===== src/rtl/static_vga_controller_if.sv =====
// Raster output bundle of the static VGA controller: visible pixel
// coordinate and active-low sync pulses. The timing generator drives it
// through the master modport. A pixel source reads it through the slave
// modport.
// The optional visible flag exists only when STATIC_VGA_VISIBLE_EN is defined.
interface static_vga_controller_if #(
  parameter int LineAddressWidth   = 9,
  parameter int ColumnAddressWidth = 10
);
  logic [LineAddressWidth-1:0]   line;
  logic [ColumnAddressWidth-1:0] column;
  logic                          verticalSync;
  logic                          horizontalSync;
`ifdef STATIC_VGA_VISIBLE_EN
  logic                          visible;

  modport master (output line, column, verticalSync, horizontalSync, visible);
  modport slave  (input  line, column, verticalSync, horizontalSync, visible);
`else
  modport master (output line, column, verticalSync, horizontalSync);
  modport slave  (input  line, column, verticalSync, horizontalSync);
`endif
endinterface


===== src/rtl/static_vga_controller.sv =====
// Free-running VGA raster timing generator. The default timing is 640x480@60.
// A horizontal counter runs over every clock of a line. A vertical counter
// steps once per line. All outputs are registered from the next counter
// values, so they line up with the counters with no skew.
// Optional feature macro: STATIC_VGA_VISIBLE_EN adds the registered
// active-area flag "visible".
module static_vga_controller #(
  parameter int Width              = 640,
  parameter int Height             = 480,
  parameter int LineAddressWidth   = 9,
  parameter int ColumnAddressWidth = 10,
  parameter int HFrontPorch        = 16,
  parameter int HSyncPulse         = 96,
  parameter int HBackPorch         = 48,
  parameter int VFrontPorch        = 10,
  parameter int VSyncPulse         = 2,
  parameter int VBackPorch         = 33
) (
  input  logic                    clk,
  input  logic                    rst,
  static_vga_controller_if.master vga
);

  localparam int HTotal = Width + HFrontPorch + HSyncPulse + HBackPorch;
  localparam int VTotal = Height + VFrontPorch + VSyncPulse + VBackPorch;
  localparam int HW     = $clog2(HTotal);
  localparam int VW     = $clog2(VTotal);

  localparam logic [HW-1:0] HLast      = HW'(HTotal - 1);
  localparam logic [HW-1:0] HVisEnd    = HW'(Width);
  localparam logic [HW-1:0] HSyncStart = HW'(Width + HFrontPorch);
  localparam logic [HW-1:0] HSyncEnd   = HW'(Width + HFrontPorch + HSyncPulse);
  localparam logic [VW-1:0] VLast      = VW'(VTotal - 1);
  localparam logic [VW-1:0] VVisEnd    = VW'(Height);
  localparam logic [VW-1:0] VSyncStart = VW'(Height + VFrontPorch);
  localparam logic [VW-1:0] VSyncEnd   = VW'(Height + VFrontPorch + VSyncPulse);

  logic [HW-1:0]                 hcnt_q, hcnt_d;
  logic [VW-1:0]                 vcnt_q, vcnt_d;
  logic [LineAddressWidth-1:0]   line_q, line_d;
  logic [ColumnAddressWidth-1:0] column_q, column_d;
  logic                          hsync_q, hsync_d;
  logic                          vsync_q, vsync_d;
  logic                          active_d;

  // Next raster position, and the outputs that belong to that position.
  always_comb begin
    hcnt_d = (hcnt_q == HLast) ? '0 : hcnt_q + 1'b1;
    vcnt_d = vcnt_q;
    if (hcnt_q == HLast) begin
      vcnt_d = (vcnt_q == VLast) ? '0 : vcnt_q + 1'b1;
    end
    active_d = (hcnt_d < HVisEnd) && (vcnt_d < VVisEnd);
    column_d = active_d ? ColumnAddressWidth'(hcnt_d) : '0;
    line_d   = active_d ? LineAddressWidth'(vcnt_d) : '0;
    // The vertical pulse covers every clock of its lines, including horizontal blanking.
    hsync_d  = !((hcnt_d >= HSyncStart) && (hcnt_d < HSyncEnd));
    vsync_d  = !((vcnt_d >= VSyncStart) && (vcnt_d < VSyncEnd));
  end

  // Counter and output registers. Reset parks the raster at (0,0) with the syncs idle.
  always_ff @(posedge clk or posedge rst) begin
    if (rst) begin
      hcnt_q   <= '0;
      vcnt_q   <= '0;
      line_q   <= '0;
      column_q <= '0;
      hsync_q  <= 1'b1;
      vsync_q  <= 1'b1;
    end else begin
      hcnt_q   <= hcnt_d;
      vcnt_q   <= vcnt_d;
      line_q   <= line_d;
      column_q <= column_d;
      hsync_q  <= hsync_d;
      vsync_q  <= vsync_d;
    end
  end

  assign vga.line           = line_q;
  assign vga.column         = column_q;
  assign vga.horizontalSync = hsync_q;
  assign vga.verticalSync   = vsync_q;

`ifdef STATIC_VGA_VISIBLE_EN
  logic visible_q;

  // Active-area flag, registered alongside line/column. Reset value is 1 because (0,0) is visible.
  always_ff @(posedge clk or posedge rst) begin
    if (rst) begin
      visible_q <= 1'b1;
    end else begin
      visible_q <= active_d;
    end
  end

  assign vga.visible = visible_q;
`endif

endmodule


===== src/flat_wrapper.sv =====
// flat-port wrapper written by rule: the top's interface ports become plain ports
module static_vga_controller_flat 
#(
  parameter int Width              = 640,
  parameter int Height             = 480,
  parameter int LineAddressWidth   = 9,
  parameter int ColumnAddressWidth = 10,
  parameter int HFrontPorch        = 16,
  parameter int HSyncPulse         = 96,
  parameter int HBackPorch         = 48,
  parameter int VFrontPorch        = 10,
  parameter int VSyncPulse         = 2,
  parameter int VBackPorch         = 33
)
  (clk, rst, vga_line, vga_column, vga_verticalSync, vga_horizontalSync);
  static_vga_controller_if #(.LineAddressWidth(LineAddressWidth), .ColumnAddressWidth(ColumnAddressWidth)) vga_i ();
  input  logic clk;
  input  logic rst;
  output wire logic [$bits(vga_i.line)-1:0] vga_line;
  output wire logic [$bits(vga_i.column)-1:0] vga_column;
  output wire logic [$bits(vga_i.verticalSync)-1:0] vga_verticalSync;
  output wire logic [$bits(vga_i.horizontalSync)-1:0] vga_horizontalSync;
  assign vga_line = vga_i.line;
  assign vga_column = vga_i.column;
  assign vga_verticalSync = vga_i.verticalSync;
  assign vga_horizontalSync = vga_i.horizontalSync;
  static_vga_controller #(.Width(Width), .Height(Height), .LineAddressWidth(LineAddressWidth), .ColumnAddressWidth(ColumnAddressWidth), .HFrontPorch(HFrontPorch), .HSyncPulse(HSyncPulse), .HBackPorch(HBackPorch), .VFrontPorch(VFrontPorch), .VSyncPulse(VSyncPulse), .VBackPorch(VBackPorch)) u_core (.clk(clk), .rst(rst), .vga(vga_i));
endmodule

===== config.mk =====
export PLATFORM = asap7
export DESIGN_NAME = static_vga_controller_flat
export DESIGN_NICKNAME = d
export VERILOG_FILES = /design/src/rtl/static_vga_controller_if.sv /design/src/rtl/static_vga_controller.sv /design/src/flat_wrapper.sv
export SDC_FILE = /design/constraint.sdc
export NUM_CORES = 1
export LEC_CHECK = 0
export ABC_CLOCK_PERIOD_IN_PS = 351
export BUFFER_PORTS_ARGS = -buffer_cell BUFx2_ASAP7_75t_R
export CAP_MARGIN = 20
export CORE_UTILIZATION = 25
export CORNER = TC
export CTS_BUF_LIST = BUFx8_ASAP7_75t_R
export DETAILED_ROUTE_END_ITERATION = 16
export PLACE_DENSITY = 0.51
export SLEW_MARGIN = 30
export SYNTH_ARGS = -nofsm -noshare
export SYNTH_HDL_FRONTEND = slang
export SYNTH_SLANG_ARGS = --single-unit

===== constraint.sdc =====
# times in ps, capacitances in fF
create_clock -name clk -period 351 [get_ports clk]
set_input_delay 35.1 -clock clk [delete_from_list [all_inputs] [get_ports clk]]
set_output_delay 35.1 -clock clk [all_outputs]
set_load 5 [all_outputs]

==> results of run 1 <==
-- cell type report --
cell class | instances | area share (%)
Clock buffer | 6 | 2.929
Tap cell | 78 | 6.347
Sequential cell | 41 | 43.37
Timing Repair Buffer | 37 | 8.299
Tie cell | 41 | 5.004
Clock inverter | 2 | 0.4475
Multi-Input combinational cell | 98 | 29.58
Inverter | 33 | 4.028
-- power groups by stage --
stage               sequential [W]  combinational (W)  clock [W]
finish                   0.0000836         0.00000644   0.000108
global route             0.0000835         0.00000719   0.000114
CTS                      0.0000836         0.00000645   0.000111
detailed placement       0.0000857         0.00000645          0
global placement         0.0000857         0.00000643          0
floorplan                0.0000858         0.00000526          0
-- synth_stat cells --
cell,number
INVx1,33
AO32x1,1
BUFx2,4
OAI21x1,5
AND3x2,9
XNOR2x2,3
XOR2x2,6
TIEHIx1,1
NOR2x1,5
NOR3x1,1
BUFx6f,4
OAI22x1,1
AND2x2,4
AND4x1,2
BUFx3,1
AO211x2,1
AOI21x1,1
OR5x1,4
AND5x1,1
XNOR2x1,2
NAND2x1,5
OR2x2,4
NAND2x2,1
OA22x2,1
OR3x1,10
OA211x2,1
AND3x1,12
DFFASRHQNx1,41
NAND3x1,1
AO21x1,4
OR4x1,8
OA21x2,5
-- routing by layer --
metal	up-vias	wire length, um	track usage [%]
M1	703	-	-
M3	61	238	7.642
M2	962	214	8.863
M7	-	0	0
M6	0	0	0
M5	0	10	0.9632
M4	17	22	1.374
-- worst max-delay path by stage --
stage                                endpoint                        from  slack, ps
2_1_floorplan  u_core.vga.column[2]$_DFF_PP0_  u_core.hcnt_q[0]$_DFF_PP0_         40
3_3_place_gp     u_core.vga.line[0]$_DFF_PP0_  u_core.hcnt_q[1]$_DFF_PP0_         34
3_5_place_dp     u_core.vga.line[2]$_DFF_PP0_  u_core.hcnt_q[1]$_DFF_PP0_         32
4_1_cts          u_core.vga.line[0]$_DFF_PP0_  u_core.hcnt_q[1]$_DFF_PP0_         30
5_1_grt          u_core.vga.line[0]$_DFF_PP0_  u_core.hcnt_q[1]$_DFF_PP0_         17
6_report         u_core.vga.line[0]$_DFF_PP0_  u_core.hcnt_q[1]$_DFF_PP0_         30
-- flip-flops by register name, indices dropped and copies added (netlist names) --
| register | flops |
|---|---|
| u_core.vga.verticalSync | 1 |
| u_core.hcnt_q | 10 |
| u_core.vga.horizontalSync | 1 |
| u_core.vga.column | 10 |
| u_core.vga.line | 9 |
| u_core.vcnt_q | 10 |
-- per-stage QoR --
| step | hold WS [ps] | worst slack [ps] |
|---|---|---|
| after floorplan | 58.87 | 39.57 |
| after global placement | 68.28 | 34.16 |
| after detailed placement | 68.82 | 31.54 |
| after CTS | 15.65 | 30.21 |
| after global routing | 17.44 | 16.84 |
| final | 13.79 | 29.65 |
-- worst max-delay path, stage by stage (launching register included) --
cell	delay, ps
DFFASRHQNx1	76
OR4x1	57
OR5x1	53
XNOR2x1	31
NAND2x2	43
AND3x2	42
-- placed cells by master (no fill, tap or decap) --
cell,n
AND3x2,9
OR3x1,10
AO21x1,4
NAND3x1,1
OAI22x1,1
OAI21x1,5
INVx1,33
NOR3x1,1
AO32x1,1
NAND2x1,5
XNOR2x1,2
BUFx3,14
INVx4,1
TIEHIx1,41
XNOR2x2,3
BUFx8,6
AND2x2,4
AO211x2,1
DFFASRHQNx1,41
OR4x1,8
INVx3,1
AND3x1,12
OA22x2,1
NOR2x1,5
OR2x2,4
OR5x1,4
BUFx6f,1
BUFx2,22
NAND2x2,1
AOI21x1,1
AND5x1,1
XOR2x2,6
AND4x1,2
OA211x2,1
OA21x2,5
-- kinds of logic (layout without fill, tap and decap cells) --
family | count (synthesis) | count (layout) | synth area share [%]
AO/OA/AOI/OAI | 20 | 20 | 8.108
XOR/XNOR | 11 | 11 | 6.272
buffers and inverters | 42 | 78 | 8.414
flip-flops | 41 | 41 | 54.36
other | 1 | 41 | 0.1530
AND/OR/NAND/NOR | 67 | 67 | 22.69
==> results.md, run 1 <==
- Unrepaired setup endpoints after global routing: no
- Worst relative slew slack: between 70% and 80%
- Final nets: 259
- Initial Util: 25.52%
- Setup tns final: 0 ps
- Register area: about 16 sq um
- Wirelength, routed: 486 um
- Global router's overall resource usage: 3.859%
- Global placement routability congestion: between 0.5 and 0.6
- CTS resizes: 0
- Flop pwr share: 42.2%
- Fraction of layout cells with a size suffix above 1: ~31%
- Vias in the first global route: 1713
- Io pins: 23
- P_sw: 0.00005342 W
- Reg2reg path depth: 5
- H-tree depth: 2
- R2R setup slack: 30 ps
- Final Cell Area: 35.84 sq um
- Total grt overflow: 0
- Area Growth Syn to Fin: 25.35%
- ANT cells: 0
- CTS Hold Bufs: 0
- R2r endpoint: u_core.vga.line[0]$_DFF_PP0_
- Num CTS Buffers: 5
- CTS Root Cell: BUFx8
- Worst VDD drop: 0.001861 V
- Vias: 1743
- DRC: 0
- Fill cells: 545
- Total chip power: just under 0.0002 W
- Static Leak: 28.11 nW
- Syn Inst Count: 182
- Largest net degree at the start of global routing: 42
- Fin crit period: 321.3 ps
- Hold Path Class: input port to async pin
- Final setup violation count: 0
- Pint: roughly 0.00014 W
- Longest Clk Path Bufs: 2
- DR iter-0 viols: 38
- Die height: roughly 13 um
- Worst flop-to-flop path startpoint: u_core.hcnt_q[1]$_DFF_PP0_
- Type of origin of the critical path: flop
- Logic pwr share: 3.3%
- Post-CTS Setup Inserts: 0
- Clock insertion delay at the later pin of the skew report: 48 ps
- WP data required: 381 ps
- Placed Area: 34.63 sq um
- Syn Std Cell Area: between 20 and 30 sq um
- Pwr/cell area: 5529 mW/mm^2
- Antenna-violating nets left: 0
- Dpl cells: roughly 330
- Max-Cap Viols: 0
- Sw frac: 26.96%
- Die Width: 12.69 um
- Ranking of synthesized cells by area: DFFASRHQNx1 (54%), INVx1 (5.0%), AND3x1 (3.7%)
- Drt wl/cell: approximately 1.4 um
- Syn avg cell area: 0.1571 sq um
- Setup CP Type: flop to flop
- Clk sink count: 41
- Fmax: 3112 MHz
- CTS clk-pin slew, worst paths: 16 ps
- Clock skew: 2.581 ps
- Share of the core filled with cells: 31.99%
- Drt via density: 5.188
- Syn. warnings: 1
- DR pass1 iterations: 2
- Detail Placement HPWL: 358.1 um
- Area leader, netlist: DFFASRHQNx1
- FF+latch count, synth: 41
- Die area: between 150 and 200 sq um
- Power share of the clock group: 54.6%
- CP arrival: 352 ps
- Peak fanout along the critical path: 19
- Core Box Area: 112.0 sq um
- Area of the multi-input gates: 10.60 sq um
- Non-Filler Instances: 336
- Crit end category: flop
- Final hold vios: 0
- PortBufs: 22
- Sequential fraction of the synthesis area: 54.36%
- First-pass GRT wire length: 812 um
- Final Cycle Share: 91.55%
- Status: finished clean
- Share of the synthesized area in the top cell type: 54.36%
- Row Count: 39
- Worst Tran Pin Value: 76.77 ps
- Pins Over Slew Limit: 0
- Distinct cells, synth: 32
- CTS tree: done
(Power assumes the default switching activity.)
==> run 2, diff against run 1 <==
--- a/config.mk
+++ b/config.mk
@@ -8,11 +8,13 @@
 export ABC_CLOCK_PERIOD_IN_PS = 351
 export BUFFER_PORTS_ARGS = -buffer_cell BUFx2_ASAP7_75t_R
 export CAP_MARGIN = 20
+export CELL_PAD_IN_SITES_DETAIL_PLACEMENT = 1
+export CELL_PAD_IN_SITES_GLOBAL_PLACEMENT = 1
 export CORE_UTILIZATION = 25
 export CORNER = TC
 export CTS_BUF_LIST = BUFx8_ASAP7_75t_R
 export DETAILED_ROUTE_END_ITERATION = 16
-export PLACE_DENSITY = 0.51
+export PLACE_DENSITY = 0.57
 export SLEW_MARGIN = 30
 export SYNTH_ARGS = -nofsm -noshare
 export SYNTH_HDL_FRONTEND = slang
==> results.md, run 2 (synthesized netlist as in run 1, its figures left out) <==
- Max-Cap Viols: 0 (unchanged)
- Origin of the worst setup path: u_core.hcnt_q[1]$_DFF_PP0_
- Biggest cell delay along the critical path: 75 ps (about the same)
- Setup CP Type: flop to flop
- Area Growth Syn to Fin: 24.99%
- First-pass GRT wire length: 870 um (+7.1%)
- Core Box Area: 112.0 sq um (unchanged)
- CTS tree: done
- DR pass1 iterations: 2 (unchanged)
- Drt via density: 5.271 (+1.6%)
- Setup tns final: 0 ps (unchanged)
- Die Width: 12.69 um (unchanged)
- CP max-delay cell: DFFASRHQNx1
- Worst VDD drop: 0.001553 V (-17%)
- Fill cells: 626 (+15%)
- Largest net degree at the start of global routing: 20 (-52%)
- Longest Clk Path Bufs: 2 (unchanged)
- Pwr/cell area: 5478 mW/mm^2 (-0.91%)
- Total grt overflow: 0 (unchanged)
- DRC: 0 (unchanged)
- Hold Path Class: input port to async pin
- DR iter-0 viols: 34 (-11%)
- Clock skew: 2.433 ps (-0.1484 ps)
- Final nets: 259 (unchanged)
- Wirelength, routed: 507 um (+4.3%)
- Worst Path Buf+Inv: 0 (unchanged)
- Worst Tran Pin Value: 74.69 ps (-2.074 ps)
- Status: finished clean
- Worst flop-to-flop path startpoint: u_core.hcnt_q[1]$_DFF_PP0_
- Initial Util: 25.52% (unchanged)
- CP delay by family, top: simple AND/OR/NAND/NOR gates
- Antenna-violating nets left: 0 (unchanged)
- Crit-path cells: OR4x1 -> OR5x1 -> XNOR2x1 -> NAND2x2 -> AND3x2
- WP data required: 381 ps (about the same)
- Fin crit period: 322.7 ps (+1.366 ps)
- Detail Placement HPWL: 388.7 um (+8.5%)
- Most frequent cells in the layout: DFFASRHQNx1 (41), TIEHIx1 (41), INVx1 (34)
- Fraction of layout cells with a size suffix above 1: 30.62% (-0.39 points)
- Peak fanout along the critical path: 19 (unchanged)
- Global placement routability congestion: 0.5170 (about the same)
- Drt wl/cell: 1.509 um (+4.3%)
- Unrepaired setup endpoints after global routing: no
- Static Leak: 27.83 nW (-1.0%)
- Vias: 1771 (+1.6%)
- Clk sink count: 41 (unchanged)
- CTS Hold Bufs: 0 (unchanged)
- Die area: 161.1 sq um (unchanged)
- Pins Over Slew Limit: 0 (unchanged)
- Share of the core filled with cells: 31.90% (-0.091 points)
- Final Cycle Share: 91.94% (+0.39 points)
- Io pins: 23 (unchanged)
- CTS Root Cell: BUFx8
- CP arrival: 353 ps (about the same)
- Crit end category: flop
- Clock insertion delay at the later pin of the skew report: 48 ps (about the same)
- Final hold vios: 0 (unchanged)
- PortBufs: 22 (unchanged)
- Final setup violation count: 0 (unchanged)
- H-tree depth: 2 (unchanged)
- ANT cells: 0 (unchanged)
- Vias in the first global route: 1812 (+5.8%)
- Worst relative slew slack: 76.66% (+0.65 points)
- Global router's overall resource usage: 4.104% (+0.25 points)
- Row Count: 39 (unchanged)
- Die height: 12.69 um (unchanged)
- Num CTS Buffers: 5 (unchanged)
- Fmax: 3099 MHz (-0.42%)
- CTS clk-pin slew, worst paths: 16 ps (about the same)
- Post-CTS Setup Inserts: 0 (unchanged)
- CTS resizes: 0 (unchanged)
- Type of origin of the critical path: flop
[run 2: cell count changes in the layout (fill, tap and decap cells not counted)]
cell | previous run | this run
INVx4 | 1 | 0
BUFx6f | 1 | 0
INVx1 | 33 | 34
BUFx3 | 14 | 15
[run 2: per-stage QoR]
stage / cell area, sq um / worst slack, ps / power [W] / cells / hold slack [ps]
floorplan: 30.34 / 39.57 / 0.00009102 / 222 / 58.87
global placement: 34.57 / 32.47 / 0.00009225 / 328 / 53.38
detailed placement: 34.57 / 26.47 / 0.00009231 / 328 / 54.44
CTS: 35.74 / 25.69 / 0.0001979 / 336 / 1.806
global route: 35.74 / 14.90 / 0.0002024 / 336 / 2.441
finish: 35.74 / 28.28 / 0.0001958 / 336 / 0.2942
[run 2: layout make-up]
cell class	instances	area, sq um	area share (%)
clock buffer	6	1.050	2.938
clock inverter	2	0.1166	0.3264
inverter	33	1.443	4.039
multi-input combinational	98	10.60	29.66
sequential	41	15.54	43.49
tap	78	2.274	6.365
tie	41	1.793	5.018
timing repair buffer	37	2.916	8.160
[run 2: per-layer routing]
| layer | up-vias | routed length, um | part of all wire [%] | GRT usage (%) |
|---|---|---|---|---|
| M3 | 51 | 252 | 50 | 8.090 |
| M4 | 17 | 21 | 4.1 | 1.178 |
| M1 | 702 | - | - | - |
| M2 | 1001 | 213 | 42 | 9.220 |
| M5 | 0 | 19 | 3.7 | 1.597 |
| M6 | 0 | 0 | 0 | 0 |
| M7 | - | 0 | 0 | 0 |
[run 2: final timing paths]
kind,cells past startpoint,slack (ps),end
worst max-delay path,5,28,u_core.vga.line[0]$_DFF_PP0_
worst min-delay path,2,0.3,u_core.vga.column[2]$_DFF_PP0_
worst max register to register,5,28,u_core.vga.line[0]$_DFF_PP0_
worst min register to register,1,76,u_core.hcnt_q[0]$_DFF_PP0_
max in group asynchronous,3,260,u_core.vga.verticalSync$_DFF_PP1_
min in group clk,1,76,u_core.hcnt_q[0]$_DFF_PP0_
[run 2: power breakdown]
group | switching (W) | total (W) | internal, W
Clock | 0.0000460 | 0.000106 | 0.0000597
Combinational | 0.00000593 | 0.00000656 | 0.000000609
Sequential | 0 | 0.0000836 | 0.0000836
[run 2: worst reg2reg max path, delay by kind of cell (launching register included)]
kind             cells  stage delay [ps]
XOR/XNOR             1               32
AND/OR/NAND/NOR      4              198
flip-flops           1               75
==> run 3, diff against run 2 <==
--- a/config.mk
+++ b/config.mk
@@ -5,7 +5,7 @@
 export SDC_FILE = /design/constraint.sdc
 export NUM_CORES = 1
 export LEC_CHECK = 0
-export ABC_CLOCK_PERIOD_IN_PS = 351
+export ABC_CLOCK_PERIOD_IN_PS = 310
 export BUFFER_PORTS_ARGS = -buffer_cell BUFx2_ASAP7_75t_R
 export CAP_MARGIN = 20
 export CELL_PAD_IN_SITES_DETAIL_PLACEMENT = 1
@@ -15,7 +15,8 @@
 export CTS_BUF_LIST = BUFx8_ASAP7_75t_R
 export DETAILED_ROUTE_END_ITERATION = 16
 export PLACE_DENSITY = 0.57
-export SLEW_MARGIN = 30
+export SKIP_LAST_GASP = 1
+export SLEW_MARGIN = 20
 export SYNTH_ARGS = -nofsm -noshare
 export SYNTH_HDL_FRONTEND = slang
 export SYNTH_SLANG_ARGS = --single-unit
==> constraint.sdc (replaced) <==
# times in ps, capacitances in fF
create_clock -name clk -period 310 [get_ports clk]
set_input_delay 31 -clock clk [delete_from_list [all_inputs] [get_ports clk]]
set_output_delay 31 -clock clk [all_outputs]
set_load 5 [all_outputs]
==> results.md, run 3 (synthesized netlist as in run 1, its figures left out) <==
- Pwr/cell area: 5898 mW/mm^2 (+7.7%)
- Final hold vios: 0 (unchanged)
- Fill cells: 636 (+1.6%)
- Num CTS Buffers: 5 (unchanged)
- Longest Clk Path Bufs: 2 (unchanged)
- Global-route M2 utilization: 9.460% (+0.24 points)
- Worst relative slew slack: 59.25% (-17 points)
- Static Leak: 31.45 nW (+13%)
- CP delay by family, top: simple AND/OR/NAND/NOR gates
- CTS clk-pin slew, worst paths: 16 ps (about the same)
- R2R setup slack: 12 ps (-16 ps)
- Largest net degree at the start of global routing: 20 (unchanged)
- H-tree depth: 2 (unchanged)
- M4 WL: 18 um (-14%)
- CTS Hold Bufs: 0 (unchanged)
- Die height: 12.69 um (unchanged)
- Busiest layer in global routing: M2
- Unrepaired setup endpoints after global routing: no
- Pins Over Slew Limit: 0 (unchanged)
- DR WL M3: 270 um (+7.1%)
- First-pass GRT wire length: 888 um (+2.1%)
- Max-Cap Viols: 0 (unchanged)
- Worst Path Buf+Inv: 0 (unchanged)
- Core Box Area: 112.0 sq um (unchanged)
- Io pins: 23 (unchanged)
- ANT cells: 0 (unchanged)
- R2r endpoint: u_core.vga.verticalSync$_DFF_PP1_
- Logic pwr share: 3.5% (about the same)
- CTS Root Cell: BUFx8
- PortBufs: 22 (unchanged)
- Type of origin of the critical path: flop
- Flop pwr share: 43.2% (+0.5 points)
- Sw frac: 26.12% (-0.38 points)
- Status: finished clean
- Power share of the clock group: 53.3% (-0.6 points)
- Reg2reg path depth: 5 (unchanged)
- Die area: 161.1 sq um (unchanged)
- Final WS setup: 11.82 ps (-16.47 ps)
- Total chip power: 0.0002192 W (+12%)
- Initial Util: 25.52% (unchanged)
- Crit-path cells: OR5x2 -> OR3x1 -> OA21x2 -> AO211x2 -> OR5x1
- WP data required: 352 ps (-29 ps)
- M4 usage: 1.178% (unchanged)
- Vias: 1855 (+4.7%)
- CP max-delay cell: DFFASRHQNx1
- Clock insertion delay at the later pin of the skew report: 48 ps (about the same)
- Drt wl/cell: 1.537 um (+1.9%)
- DR iter-0 viols: 79 (+130%)
- Setup CP Type: flop to flop
- Worst flop-to-flop path startpoint: u_core.hcnt_q[0]$_DFF_PP0_
- Vias in the first global route: 1832 (+1.1%)
- Fin crit period: 298.2 ps (-24.53 ps)
- Most frequent cells in the layout: DFFASRHQNx1 (41), TIEHIx1 (41), INVx1 (34)
- Wirelength, routed: 538 um (+6.1%)
- Fmax: 3354 MHz (+8.2%)
- Clk sink count: 41 (unchanged)
- CTS tree: done
- Final nets: 274 (+5.8%)
- Area Growth Syn to Fin: 29.99%
- Hold Path Class: input port to async pin
- Drt via density: 5.300 (+0.55%)
- CP arrival: 340 ps (-13 ps)
- Worst Tran Pin Value: 130.4 ps (+55.69 ps)
- Place WS: 0.1402 ps (-26.33 ps)
- Row Count: 39 (unchanged)
- Antenna-violating nets left: 0 (unchanged)
- Total grt overflow: 0 (unchanged)
- M2 Wirelength: 232 um (+8.9%)
- Pint: 0.0001619 W (+13%)
- Global router's overall resource usage: 4.258% (+0.15 points)
- P_sw: 0.00005726 W (+10%)
- Worst VDD drop: 0.002201 V (+42%)
- Global placement routability congestion: 0.5390 (+4.3%)
- DRC: 0 (unchanged)
- Biggest cell delay along the critical path: 73 ps (-3 ps)
- Routing usage on M3: 8.632% (+0.54 points)
- Peak fanout along the critical path: 7 (-12)
- Fraction of layout cells with a size suffix above 1: 34.56% (+3.9 points)
- Clock skew: 2.412 ps (-0.02057 ps)
- Final Cycle Share: 96.19% (+4.2 points)
- Die Width: 12.69 um (unchanged)
- DR pass1 iterations: 3 (+1)
- Final setup violation count: 0 (unchanged)
- Crit end category: flop
- Detail Placement HPWL: 408.8 um (+5.2%)
==> run 3: changes by cell type in the layout (fill, tap and decap cells not counted) <==
cell / before / now
BUFx6f: 0 / 3
OR5x1: 4 / 3
INVx3: 1 / 0
BUFx3: 15 / 27
OR5x2: 0 / 1
==> run 3: cell type report <==
cell class	instances	area (sq um)	area share (%)
clock inverter	1	0.04374	0.1177
multi-input combinational	98	10.61	28.56
timing repair buffer	52	4.403	11.85
clock buffer	6	1.050	2.825
tie	41	1.793	4.825
tap	78	2.274	6.120
inverter	33	1.443	3.884
sequential	41	15.54	41.82
==> run 3: how the worst max path moves through the flow <==
stage	from	endpoint	slack, ps	cells past startpoint
4_1_cts	u_core.hcnt_q[4]$_DFF_PP0_	u_core.vga.line[0]$_DFF_PP0_	0.3	5
3_3_place_gp	u_core.hcnt_q[4]$_DFF_PP0_	u_core.vga.line[2]$_DFF_PP0_	3	5
6_report	u_core.hcnt_q[0]$_DFF_PP0_	u_core.vga.verticalSync$_DFF_PP1_	12	5
5_1_grt	u_core.hcnt_q[4]$_DFF_PP0_	u_core.vga.verticalSync$_DFF_PP1_	3	5
2_1_floorplan	u_core.hcnt_q[0]$_DFF_PP0_	u_core.vga.column[2]$_DFF_PP0_	-1	6
3_5_place_dp	u_core.hcnt_q[4]$_DFF_PP0_	u_core.vga.line[2]$_DFF_PP0_	0.1	5
==> run 3: metal layers <==
layer | part of all wire (%) | vias to the layer above
M1 | - | 731
M2 | 43 | 1062
M3 | 50 | 44
M4 | 3.3 | 18
M5 | 3.0 | 0
M6 | 0 | 0
M7 | 0 | -
==> run 3: what timing repair did <==
item / in CTS / in global routing
endpoints found under the setup margin: 2 / 19
setup buffers: 0 / 4
gates resized for setup: 0 / 1
pin swaps: 1 / 2
==> run 3: power by group through the flow <==
stage	clock, W	sequential (W)	combinational [W]
floorplan	0	0.0000971	0.00000595
global placement	0	0.0000971	0.00000777
detailed placement	0	0.0000971	0.00000780
CTS	0.000119	0.0000947	0.00000780
global route	0.000124	0.0000946	0.00000866
finish	0.000117	0.0000947	0.00000777
==> run 3: per-stage QoR <==
stage | hold WS (ps) | utilization [%] | cell area, sq um | TNS, ps | std cells
2_1_floorplan | 58.87 | - | 30.34 | -11.70 | 222
3_3_place_gp | 52.79 | 31.77 | 35.59 | 0 | 339
3_5_place_dp | 53.44 | 31.77 | 35.59 | 0 | 339
4_1_cts | 13.57 | 32.75 | 36.68 | 0 | 346
5_1_grt | 15.00 | 33.18 | 37.16 | 0 | 350
6_report | 10.66 | 33.18 | 37.16 | 0 | 350
